**src/rtl/mvm_operand_sequencer.sv**
```systemverilog
// Operand loader and result streamer around a combinational N x N matrix-vector multiplier.
// Optional build macro MVM_SEQ_MATRIX_HOLD_EN adds keep_a, which lets a frame reload only B.
module mvm_operand_sequencer #(
  parameter int WIDTH = 32,
  parameter int N     = 3
) (
  input  logic                   clk,
  input  logic                   rst_n,
  input  logic                   in_valid,
  output logic                   in_ready,
  input  logic [WIDTH-1:0]       in_data,
  output logic [N*N*WIDTH-1:0]   a_flat,
  output logic [N*WIDTH-1:0]     b_flat,
  input  logic [N*WIDTH-1:0]     c_flat,
  output logic                   out_valid,
  input  logic                   out_ready,
  output logic [WIDTH-1:0]       out_data,
  output logic                   out_last,
`ifdef MVM_SEQ_MATRIX_HOLD_EN
  input  logic                   keep_a,
`endif
  output logic                   busy
);

  localparam int TOTAL  = N * N + N;
  localparam int IDX_W  = $clog2(TOTAL);
  localparam int OIDX_W = (N > 1) ? $clog2(N) : 1;

  localparam logic [IDX_W-1:0]  IDX_LAST  = IDX_W'(TOTAL - 1);
  localparam logic [OIDX_W-1:0] OIDX_LAST = OIDX_W'(N - 1);

  typedef enum logic [1:0] {LOAD, SETTLE, SEND} state_t;

  state_t              state, state_nxt;
  logic [IDX_W-1:0]    idx, widx;
  logic [OIDX_W-1:0]   oidx;
  logic                ready_en;
  logic                in_fire, out_fire, last_in;
  logic [WIDTH-1:0]    ops    [TOTAL];
  logic [WIDTH-1:0]    result [N];

  assign in_fire  = in_valid & in_ready;
  assign out_fire = out_valid & out_ready;

  // A keep_a frame starts writing at the first B slot, so the rest of the frame is a normal B load.
  always_comb begin
    widx = idx;
`ifdef MVM_SEQ_MATRIX_HOLD_EN
    if (idx == '0 && keep_a) widx = IDX_W'(N * N);
`endif
  end

  assign last_in = (widx == IDX_LAST);

  // State register.
  // NOTE: sequential state uses non-blocking assignments so every flop samples pre-edge values.
  always_ff @(posedge clk or negedge rst_n) begin
    if (!rst_n) state <= LOAD;
    else        state <= state_nxt;
  end

  // Next-state logic.
  // NOTE: the default assignment up front keeps this combinational block from inferring latches.
  always_comb begin
    state_nxt = state;
    case (state)
      LOAD:    if (in_fire && last_in)   state_nxt = SETTLE;
      SETTLE:                            state_nxt = SEND;
      SEND:    if (out_fire && out_last) state_nxt = LOAD;
      default:                           state_nxt = LOAD;
    endcase
  end

  // Output logic.
  always_comb begin
    in_ready  = ready_en && (state == LOAD);
    out_valid = (state == SEND);
    out_last  = (state == SEND) && (oidx == OIDX_LAST);
    out_data  = (state == SEND) ? result[oidx] : '0;
    busy      = (state != LOAD);
  end

  // Holds in_ready low until the first edge after reset release.
  always_ff @(posedge clk or negedge rst_n) begin
    if (!rst_n) ready_en <= 1'b0;
    else        ready_en <= 1'b1;
  end

  // Operand/result storage and the two indices.
  // NOTE: the operand and result arrays are cleared by reset because a_flat/b_flat must read zero after reset.
  always_ff @(posedge clk or negedge rst_n) begin
    if (!rst_n) begin
      idx  <= '0;
      oidx <= '0;
      for (int i = 0; i < TOTAL; i++) ops[i] <= '0;
      for (int i = 0; i < N; i++)     result[i] <= '0;
    end else begin
      if (in_fire) begin
        ops[widx] <= in_data;
        idx       <= last_in ? '0 : widx + 1'b1;
      end
      if (state == SETTLE) begin
        for (int i = 0; i < N; i++) result[i] <= c_flat[i*WIDTH +: WIDTH];
        oidx <= '0;
      end else if (out_fire) begin
        oidx <= out_last ? '0 : oidx + 1'b1;
      end
    end
  end

  always_comb begin
    a_flat = '0;
    b_flat = '0;
    for (int i = 0; i < N * N; i++) a_flat[i*WIDTH +: WIDTH] = ops[i];
    for (int i = 0; i < N; i++)     b_flat[i*WIDTH +: WIDTH] = ops[N*N + i];
  end

endmodule

```
**config.mk**
```make
export PLATFORM = ihp-sg13g2
export DESIGN_NAME = mvm_operand_sequencer
export DESIGN_NICKNAME = d
export VERILOG_FILES = /design/src/rtl/mvm_operand_sequencer.sv
export SDC_FILE = /design/constraint.sdc
export NUM_CORES = 1
export LEC_CHECK = 0
export ABC_AREA = 0
export BUFFER_PORTS_ARGS = -buffer_cell sg13g2_buf_2
export CELL_PAD_IN_SITES_DETAIL_PLACEMENT = 1
export CELL_PAD_IN_SITES_GLOBAL_PLACEMENT = 2
export CORE_ASPECT_RATIO = 1.1
export CORE_MARGIN = 24
export CORE_UTILIZATION = 40
export DETAILED_ROUTE_END_ITERATION = 8
export GPL_ROUTABILITY_DRIVEN = 0
export PLACE_DENSITY = 0.95
export SYNTH_ARGS = -nofsm -noshare
export SYNTH_HDL_FRONTEND = slang
export SYNTH_SLANG_ARGS = --single-unit
```
**constraint.sdc**
```tcl
create_clock -name clk -period 3.51 [get_ports clk]
set_input_delay 0.5265 -clock clk [delete_from_list [all_inputs] [get_ports clk]]
set_output_delay 0.5265 -clock clk [all_outputs]
set_load 0.005 [all_outputs]
```
**Word-level counts from Yosys, hierarchy flattened**

Cells that the tools add are included.

- Register bits after elaboration: 489
- Input port bits: 132
- Output and inout port bits: 420
- Word-level logic and storage cells: 57

- $add $sub $neg: 2
- $lt $le $gt $ge: 3
- Eq/ne operators: 6
- Multiplexer cells: 14
- Bitwise logic cells: 4
- Reduce and logical (&&, ||, !) cells: 9

Operators with widths:

| cell | count |
|---|---|
| 384-bit bitwise mux | 1 |
| 32-bit demux with 4-bit select | 1 |
| 32-bit two-way mux | 4 |
| 32-bit binary-select mux with 2-bit select | 1 |
| 2-bit two-way mux | 5 |
| 2-bit case mux with 3 select lines | 1 |
| 5-bit >= comparator, second input constant | 1 |
| 1-bit logical AND | 5 |
| 5-bit by 1-bit < comparator with 1-bit output, second input constant | 1 |
| 4-bit inverter with 5-bit output | 1 |
| 4-bit by 1-bit adder with 4-bit output, second input constant | 1 |
| 2-bit == test, second input constant | 2 |
| 4-bit == test, second input constant | 1 |
| 4-bit two-way mux | 1 |
| 2-bit nonzero test | 2 |
| 3-bit >= comparator, second input constant | 1 |
| 2-bit inverter with 3-bit output | 1 |
| 2-bit by 1-bit adder with 2-bit output, second input constant | 1 |
| 1-bit AND | 2 |
| 2-bit by 1-bit == test with 1-bit output, second input constant | 1 |
| 2-bit zero test | 1 |
| 2-bit by 1-bit inequality test with 1-bit output, second input constant | 1 |
| 2-bit inequality test, second input constant | 1 |
| 2-bit AND reduction | 1 |

**Longest topological paths before layout**

Gate-level depths: netlist of the first run.

- Depth in word-level cells: 6
- Mapped depth: 7
- Depth with buffers taken out: 4

**Worst setup path after synthesis of the first run**

Ideal clock, no wire load.

- Path kind: input-to-reg
- From: in in_valid
- To: reg ops, in the netlist a_flat[129]
- Setup time: 122 ps
- Arrival time: 1399 ps
- Required time: 3388 ps
- Setup slack: 1989 ps
- Stages: 5
- Path buffers: 2
- Path through: nand2_2 -> buf_8 -> nor4_2 -> buf_8 -> mux2_1

- Longest elaborated chain between the ends: 1

Ends and longest elaborated chain:

| element | line | source |
|---|---|---|
| start: declaration | 9 | `input logic in_valid,` |
| 1-bit AND | 42 | `assign in_fire = in_valid & in_ready;` |
| end signal: indexed assignment | 99 | `ops[widx] <= in_data;` |
| end: declaration | 39 | `logic [WIDTH-1:0] ops [TOTAL];` |

Every way passes these cells.
A chain may end at the register's enable or synchronous reset.

**Worst setup path in the final report of the first run**

- From: reg state[1]
- To: out out_data[5]

- Longest elaborated chain between the ends: 2

Ends and longest elaborated chain:

| element | line | source |
|---|---|---|
| start: declaration | 34 | `state_t state, state_nxt;` |
| start signal: assignment | 59 | `else state <= state_nxt;` |
| 2-bit == test | 79 | `out_data = (state == SEND) ? result[oidx] : '0;` |
| 32-bit two-way mux | 79 |  |
| end: declaration | 17 | `output logic [WIDTH-1:0] out_data,` |

Every way passes these cells.

==> results of run 1 <==
area by class of cell:
type	instances	share of cell area
clock buffer	82	0.0831
clock inverter	1	0.000122
inverter	1	0.000405
multi-input combinational	654	0.235
sequential	489	0.535
tie	1	0.000162
timing repair buffer	759	0.146
stage by stage:
step,cell area (um2),power [uW],utilization,instances
6_report,44800,20200,0.504,1987
5_1_grt,44800,20800,0.504,1987
4_1_cts,44800,20200,0.504,1987
3_5_place_dp,41000,15000,0.462,1904
3_3_place_gp,41000,14800,0.462,1904
2_1_floorplan,36100,12600,-,1254
sequential cells by signal, indices dropped and copies added, names as in the netlist:
signal    flops
a_flat      288
b_flat       96
result       96
idx           4
oidx          2
state         2
ready_en      1
cell usage after synthesis:
cell type | instances | area (um2)
nand3b_1 | 1 | 12.7
dlygate4sd2_1 | 30 | 435
buf_8 | 31 | 731
nand2_1 | 1 | 7.26
buf_2 | 7 | 63.5
o21ai_1 | 34 | 308
or3_2 | 1 | 14.5
nor2_1 | 1 | 7.26
xnor2_1 | 1 | 14.5
and2_1 | 3 | 27.2
xor2_1 | 1 | 14.5
nand2b_1 | 4 | 36.3
inv_8 | 1 | 18.1
a21oi_1 | 32 | 290
nor2_2 | 1 | 10.9
nand2b_2 | 3 | 43.5
nor2b_1 | 35 | 318
mux2_2 | 11 | 220
or2_1 | 2 | 18.1
nand2_2 | 2 | 21.8
buf_1 | 35 | 254
tiehi | 1 | 7.26
a21o_1 | 3 | 38.1
dfrbpq_1 | 489 | 24000
nor4_2 | 10 | 218
nand3_1 | 33 | 299
nor4_1 | 3 | 32.7
buf_16 | 3 | 136
a22oi_1 | 1 | 10.8
buf_4 | 3 | 43.5
mux2_1 | 470 | 8530
nand4_1 | 1 | 10.9
kinds of logic (layout without fill, tap and decap cells):
kind of cell | Yosys count | after routing | synth area share
muxes | 481 | 481 | 0.242
AOI/OAI and AO/OA | 70 | 70 | 0.0179
xor gates and xnor gates | 2 | 2 | 0.000803
buffers and inverters | 110 | 843 | 0.0465
DFF | 489 | 489 | 0.663
and+or+nand+nor | 101 | 101 | 0.0298
other | 1 | 1 | 0.000201
worst reg2reg max path, stage delays in order (launching register included):
cell and delay, ns:
dfrbpq_1 0.23, nor2_2 0.19, inv_8 0.05, buf_1 0.16, nor4_1 0.85, buf_1 0.43
mux2_1 0.24
placed cells by master, fill, tap and decap left out, drive strengths merged:
master and instances:
nand2 3, nand2b 7, nand3b 1, nand3 33, a22oi 1, buf 841
dfrbpq 489, xnor2 1, mux2 481, o21ai 34, or3 1, a21oi 32
a21o 3, nand4 1, xor2 1, and2 3, tiehi 1, nor2 2
or2 2, inv 2, nor4 13, nor2b 35
per-layer routing:
metal	global-route usage	wire, um
Metal2	0.215	44900
Metal5	0.000506	205
Metal3	0.210	56600
Metal4	0.000732	626
worst max path at each step:
| stage | slack (ns) | cells after the start | to | start |
|---|---|---|---|---|
| floorplan | 1.99 | 5 | a_flat[129] | in_valid |
| global placement | 1.19 | 5 | b_flat[70] | in_valid |
| detailed placement | 1.16 | 5 | b_flat[66] | in_valid |
| CTS | 1.02 | 7 | out_data[5] | state[1] |
| global route | 0.88 | 7 | out_data[5] | state[1] |
| finish | 1.08 | 7 | out_data[5] | state[1] |
power by group through the flow:
stage	registers (uW)	clock network (uW)	logic, uW
global route	11400	5320	4060
finish	11300	5120	3820
global placement	11200	0	3630
detailed placement	11200	0	3730
CTS	11300	5130	3830
floorplan	10900	0	1660
==> results.py, run 1 <==
metrics = {
    "timing": {
        "tightest_slew_ns": 1.02,
        "layout_min_cycle_time_ns": 2.43,
        "fmax_ghz": 0.411,
        "drv_fanout": 1,
        "tns_ns": 0,
        "whs_ns": 0.314,
        "setup_violations": 0,
        "rsz0062_at_grt": "no",
        "maxSlewHeadroom": 0.593,
        "finalCritPeriodShare": 0.692,
        "slew_violations": 0,
        "fin_skew_ns": 0.0200,
        "hold_viol": 0,
        "setup_slack_ns": 1.08,
    },
    "setup_path": {
        "crit_top_cell": "buf_1",
        "endpoint_kind": "output port",
        "required_ns": 2.98,
        "critPathTopFamily": "buffers and inverters",
        "r2r-end": "b_flat[70]",
        "rr_worst_depth": 6,
        "crit_type": "reg2out",
        "r2r-start": "state[1]",
        "cp.arrival_ns": 1.90,
        "crit_buf_inv": 4,
        "slowest_stage": "dfrbpq_1",
        "worst-path-max-fanout": 8,
        "r2r_slack_ns": 1.25,
        "crit_chain": "nor2b_1, nand2b_1, buf_1, buf_1, buf_1, o21ai_1, buf_2",
        "cp_slowest_stage_delay_ns": 0.25,
        "cp-start-kind": "flip-flop",
    },
    "synth": {
        "synth_area_um2": 36100,
        "syn-num-nets": 1386,
        "yosys_warnings": 1,
        "synthCells": 1254,
        "yosysSeqAreaShare": 0.663,
        "avgSynthCellArea_um2": 28.8,
        "synth.distinct_cells": 32,
        "synth-seq-cells": 489,
    },
    "clock_network": {
        "ctsLongestPathBuffers": 3,
        "clk_pin_slew_ns": 0.02,
        "cts_root_buf": "buf_16",
        "holdBufCountCts": 0,
        "cts_setup_buffers": 0,
        "clk_latency_ns": 0.33,
        "cts_sinks": 489,
        "cts_made_buffers": 79,
        "cts_max_level": 4,
        "tritoncts": "built",
        "post_cts_resized": 0,
    },
    "grt": {
        "grt_max_degree": 17,
        "grt_pass1_vias": 14300,
        "antenna_found_initial": 0,
        "grt_pass1_wl_mm": 141,
        "gr-total-overflow": 0,
        "grtUsageTotal": 0.107,
    },
    "layout": {
        "drive_above_1_share": 0.340,
        "seq_area_um2": 24000,
        "nets": 2117,
        "num-fill-cells": 5193,
        "multi_input_area_um2": 10500,
        "area_growth_pct": 23.8,
        "n_antenna_cell": 0,
    },
    "power": {
        "leakage_uw": 2.95,
        "p_sw_frac": 0.220,
        "power_frac_seq": 0.558,
        "pwr-share-comb": 0.189,
        "power_density_nw_per_um2": 452,
        "power.switching_uw": 4460,
        "intPower_uw": 15800,
        "pwr-share-clk": 0.253,
        "vdd_drop_max_mv": 5.00,
    },
    "status": {
        "status": "finished with violations",
        "violations": "max-fanout violations",
    },
    "worst_hold_path": {
        "holdPathEnd": "result[73]",
        "min-delay-start": "result[73]",
        "whs_path_depth": 1,
        "hold_class": "reg2reg",
    },
    "die": {
        "n_tap_cell": 0,
        "die_area_um2": 122000,
        "core-area_um2": 88800,
        "die_height_um": 363,
        "initial_core_util": 0.407,
        "io_pins": 552,
        "dieWidth_um": 335,
        "placementRows": 82,
    },
    "placed_design": {
        "pre_cts_ws_ns": 1.16,
        "dp_hpwl_mm": 78.4,
        "portBuffers": 551,
    },
    "routing": {
        "wire_per_inst_um": 51.5,
        "wirelength_mm": 102,
        "drc": 0,
        "vias_per_cell": 6.51,
        "drt-initial-drc-count": 654,
        "ant_nets": 0,
        "dr.pass1.iters": 4,
        "dr_total_vias": 12900,
    },
    "flow_run": {
        "cap_violations": 0,
    },
}
(Power assumes the default switching activity.)
==> run 2: changes to the inputs <==
--- a/config.mk
+++ b/config.mk
@@ -11,10 +11,10 @@
 export CELL_PAD_IN_SITES_GLOBAL_PLACEMENT = 2
 export CORE_ASPECT_RATIO = 1.1
 export CORE_MARGIN = 24
-export CORE_UTILIZATION = 40
+export CORE_UTILIZATION = 39
 export DETAILED_ROUTE_END_ITERATION = 8
 export GPL_ROUTABILITY_DRIVEN = 0
-export PLACE_DENSITY = 0.95
+export PLACE_DENSITY = 0.93
 export SYNTH_ARGS = -nofsm -noshare
 export SYNTH_HDL_FRONTEND = slang
 export SYNTH_SLANG_ARGS = --single-unit
==> constraint.sdc (replaced) <==
create_clock -name clk -period 2.3 [get_ports clk]
set_input_delay 0.345 -clock clk [delete_from_list [all_inputs] [get_ports clk]]
set_output_delay 0.345 -clock clk [all_outputs]
set_load 0.005 [all_outputs]
==> results.py, run 2 (synthesis gave the netlist of run 1 again) <==
metrics = {
    "setup_path": {
        "cp_slowest_stage_delay_ns": 0.37,
        "required_ns": 1.96,
        "cp.arrival_ns": 1.64,
        "startpoint": "state[1]",
        "crit_type": "reg2out",
        "cp-start-kind": "flip-flop",
        "endpoint_kind": "output port",
        "crit_chain": "nor2b_1, nand2b_1, buf_1, o21ai_1, buf_2",
        "crit_buf_inv": 2,
        "critPathTopFamily": "simple AND/OR/NAND/NOR gates",
        "slowest_stage": "nand2b_1",
        "worst-path-max-fanout": 8,
        "r2r-start": "state[1]",
    },
    "timing": {
        "hold_viol": 0,
        "tns_ns": 0,
        "rsz0062_at_grt": "no",
        "tightest_slew_ns": 0.502,
        "maxSlewHeadroom": 0.800,
        "fmax_ghz": 0.503,
        "finalCritPeriodShare": 0.865,
        "drv_fanout": 1,
        "layout_min_cycle_time_ns": 1.99,
        "setup_violations": 0,
        "slew_violations": 0,
        "fin_skew_ns": 0.0134,
    },
    "clock_network": {
        "cts_setup_buffers": 0,
        "cts_sinks": 489,
        "holdBufCountCts": 0,
        "ctsLongestPathBuffers": 3,
        "clk_latency_ns": 0.32,
        "clk_pin_slew_ns": 0.03,
        "tritoncts": "built",
        "cts_root_buf": "buf_16",
        "cts_made_buffers": 79,
        "post_cts_resized": 0,
        "cts_max_level": 4,
    },
    "power": {
        "vdd_drop_max_mv": 13.4,
        "leakage_uw": 3.07,
        "power_density_nw_per_um2": 683,
    },
    "routing": {
        "dr.pass1.iters": 4,
        "wire_per_inst_um": 49.7,
        "drt-initial-drc-count": 546,
        "ant_nets": 0,
        "wirelength_mm": 99.8,
        "drc": 0,
        "dr_total_vias": 12900,
        "vias_per_cell": 6.42,
    },
    "placed_design": {
        "portBuffers": 551,
        "place_inst": 1927,
        "placed_cell_area_um2": 41300,
        "dp_hpwl_mm": 77.3,
    },
    "flow_run": {
        "cap_violations": 0,
    },
    "layout": {
        "design_area_um2": 45000,
        "area_growth_pct": 24.5,
        "n_antenna_cell": 0,
        "nets": 2140,
        "drive_above_1_share": 0.344,
        "final_common_cell": "buf_2",
        "layout_common_cells": "buf_2 (572), dfrbpq_1 (489), mux2_1 (470)",
        "fin_cells": 2010,
        "largest_register_ffs": 288,
        "finish.utilization": 0.495,
    },
    "grt": {
        "grt_pass1_wl_mm": 138,
        "grtUsageTotal": 0.101,
        "gr-total-overflow": 0,
        "grt_pass1_vias": 14500,
        "antenna_found_initial": 0,
        "grt_max_degree": 17,
    },
    "die": {
        "n_tap_cell": 0,
        "die_area_um2": 124000,
        "dieWidth_um": 338,
        "placementRows": 83,
        "die_height_um": 367,
        "initial_core_util": 0.397,
        "core-area_um2": 91000,
        "io_pins": 552,
    },
    "worst_hold_path": {
        "min-delay-start": "c_flat[60]",
        "hold_class": "in2reg",
    },
    "status": {
        "violations": "max-fanout violations",
        "status": "finished with violations",
    },
}
==> run 2: changes by cell type in the layout (fill, tap and decap cells not counted) <==
cell | previous run | this run
buf_8 | 1 | 2
buf_4 | 1 | 6
buf_2 | 562 | 572
buf_1 | 195 | 202
==> run 2: worst paths after layout <==
kind / endpoint / slack (ns) / cells after the start
setup / recovery: out_data[24] / 0.31 / 5
min in group asynchronous: b_flat[77] / 0.30 / 1
setup reg to reg: b_flat[68] / 0.50 / 7
max in group asynchronous: b_flat[49] / 1.17 / 4
hold / removal: result[60] / 0.22 / 2
hold reg to reg: a_flat[89] / 0.31 / 1
==> run 2: layout make-up <==
class,count,area (um2)
fill,5369,46000
sequential,489,24000
clock buffer,82,3720
clock inverter,1,5.44
multi-input combinational,654,10500
tie,1,7.26
timing repair buffer,782,6790
inverter,1,18.1
==> run 2: power by group <==
part | total (uW) | switching, uW | internal, uW
sequential | 17200 | 1440 | 15700
combinational | 5720 | 2550 | 3180
clock | 7820 | 2640 | 5180
==> run 2: stage by stage <==
step	total power [uW]	hold WS [ns]	worst slack (ns)
after floorplan	19200	0.297	0.960
after global placement	22600	0.306	0.383
after detailed placement	22800	0.309	0.369
after CTS	30800	0.176	0.203
after global routing	31600	0.174	0.0868
final	30700	0.222	0.310
==> run 2: metal layers <==
layer   wire length, um  vias up  GRT usage
Metal4              892       12   0.000134
Metal1                -     6346          -
Metal2            44800     6409      0.208
Metal5              463        -    0.00163
Metal3            53600      137      0.193
==> run 3: changes to the inputs <==
--- a/config.mk
+++ b/config.mk
@@ -10,7 +10,6 @@
 export CELL_PAD_IN_SITES_DETAIL_PLACEMENT = 1
 export CELL_PAD_IN_SITES_GLOBAL_PLACEMENT = 2
 export CORE_ASPECT_RATIO = 1.1
-export CORE_MARGIN = 24
 export CORE_UTILIZATION = 39
 export DETAILED_ROUTE_END_ITERATION = 8
 export GPL_ROUTABILITY_DRIVEN = 0
==> constraint.sdc (replaced) <==
create_clock -name clk -period 2.2 [get_ports clk]
set_input_delay 0.33 -clock clk [delete_from_list [all_inputs] [get_ports clk]]
set_output_delay 0.33 -clock clk [all_outputs]
set_load 0.05 [all_outputs]
==> results.py, run 3 (synthesis gave the netlist of run 1 again) <==
metrics = {
    "grt": {
        "grtUsagemetal4": 0.00136,
        "antenna_found_initial": 0,
        "use_metal2": 0.232,
        "grt_max_degree": 17,
        "grt_pass1_vias": 14600,
        "gr-total-overflow": 0,
        "grtUsageTotal": 0.110,
        "grt_pass1_wl_mm": 140,
        "top_usage_layer": "Metal2",
        "grtUsagemetal3": 0.206,
    },
    "timing": {
        "rsz0062_at_grt": "no",
        "setup_violations": 0,
        "finalCritPeriodShare": 0.927,
        "tightest_slew_ns": 0.760,
        "layout_min_cycle_time_ns": 2.04,
        "slew_violations": 0,
        "maxSlewHeadroom": 0.697,
        "fin_skew_ns": 0.0116,
        "tns_ns": 0,
        "hold_viol": 0,
        "drv_fanout": 1,
        "fmax_ghz": 0.490,
    },
    "worst_hold_path": {
        "hold_class": "in2reg",
        "min-delay-start": "c_flat[89]",
        "whs_path_depth": 2,
    },
    "layout": {
        "finish.utilization": 0.490,
        "multi_input_area_um2": 10500,
        "nets": 2146,
        "layout_common_cells": "buf_2 (584), dfrbpq_1 (489), mux2_1 (470)",
        "fin_cells": 2016,
        "seq_area_um2": 24000,
        "drive_above_1_share": 0.351,
        "area_growth_pct": 24.9,
        "num-fill-cells": 5453,
        "final_common_cell": "buf_2",
        "largest_register_ffs": 288,
        "n_antenna_cell": 0,
    },
    "placed_design": {
        "place_inst": 1933,
        "portBuffers": 551,
        "dp_hpwl_mm": 75.3,
    },
    "setup_path": {
        "endpoint_kind": "output port",
        "crit_top_cell": "buf_1",
        "r2r-start": "state[1]",
        "required_ns": 1.87,
        "startpoint": "oidx[1]",
        "cp.arrival_ns": 1.71,
        "rr_worst_depth": 6,
        "cp_slowest_stage_delay_ns": 0.39,
        "worst-path-max-fanout": 8,
        "crit_chain": "nor2b_1, buf_1, buf_1, nand3_1, o21ai_1, buf_2",
        "crit_type": "reg2out",
        "r2r_slack_ns": 0.31,
        "cp-start-kind": "flip-flop",
        "slowest_stage": "nor2b_1",
    },
    "routing": {
        "wire_per_inst_um": 49.5,
        "vias_per_cell": 6.56,
        "dr_total_vias": 13200,
        "wirelength_mm": 99.7,
        "drc": 0,
        "ant_nets": 0,
        "drt-initial-drc-count": 711,
        "dr.pass1.iters": 5,
    },
    "clock_network": {
        "clk_latency_ns": 0.32,
        "cts_root_buf": "buf_16",
        "tritoncts": "built",
        "cts_sinks": 489,
        "cts_max_level": 4,
        "cts_made_buffers": 79,
        "clk_pin_slew_ns": 0.02,
        "ctsLongestPathBuffers": 3,
    },
    "die": {
        "die_area_um2": 115000,
        "io_pins": 552,
        "core-area_um2": 92100,
        "dieWidth_um": 325,
        "initial_core_util": 0.393,
        "n_tap_cell": 0,
        "die_height_um": 354,
        "placementRows": 84,
    },
    "power": {
        "leakage_uw": 3.13,
        "power_density_nw_per_um2": 816,
        "vdd_drop_max_mv": 6.43,
    },
    "status": {
        "violations": "max-fanout violations",
        "status": "finished with violations",
    },
    "flow_run": {
        "cap_violations": 0,
    },
}
[run 3: changes by cell type in the layout (fill, tap and decap cells not counted)]
cell	before	now
buf_4	6	7
buf_2	572	584
buf_1	202	191
buf_8	2	6
[run 3: critical path, delay by kind of cell, from the launching register on]
| family | cells | cell delay, ns |
|---|---|---|
| DFF | 1 | 0.21 |
| AOI/OAI and AO/OA | 1 | 0.08 |
| and+or+nand+nor | 2 | 0.52 |
| buffers and inverters | 3 | 0.58 |
[run 3: metal layers]
metal | share of wire | wire length [um]
Metal3 | 0.53 | 52400
Metal4 | 0.011 | 1100
Metal2 | 0.46 | 45500
Metal5 | 0.0066 | 656
[run 3: area by class of cell]
| class | instances | share of cell area |
|---|---|---|
| Inverter | 1 | 0.000402 |
| Clock inverter | 1 | 0.000121 |
| Timing Repair Buffer | 788 | 0.153 |
| Multi-Input combinational cell | 654 | 0.233 |
| Tie cell | 1 | 0.000161 |
| Clock buffer | 82 | 0.0824 |
| Sequential cell | 489 | 0.531 |
[run 3: final timing paths]
| check | to |
|---|---|
| max | out_data[30] |
| min | result[25] |
| max reg2reg | a_flat[258] |
| min reg2reg | result[81] |
| max in group asynchronous | a_flat[262] |
| min in group asynchronous | b_flat[1] |
[run 3: what timing repair did]
action	CTS	global route
setup buffers	0	0
gates resized for setup	0	1
hold buffers	0	0
setup endpoints to repair	0	7
[run 3: stage by stage]
step	total power, uW	setup slack [ns]	instance area (um2)	hold WS (ns)
floorplan	24600	0.626	36100	0.297
global placement	28200	0.301	41400	0.306
detailed placement	28500	0.255	41400	0.309
CTS	36800	0.0827	45100	0.165
global route	37800	0.00840	45100	0.143
finish	36800	0.161	45100	0.201
[run 3: report_power, final]
| group | total [uW] | internal (uW) | switching (uW) |
|---|---|---|---|
| logic | 10600 | 3430 | 7180 |
| registers | 18000 | 16500 | 1570 |
| clock network | 8190 | 5410 | 2780 |
| total | 36800 | 25300 | 11500 |
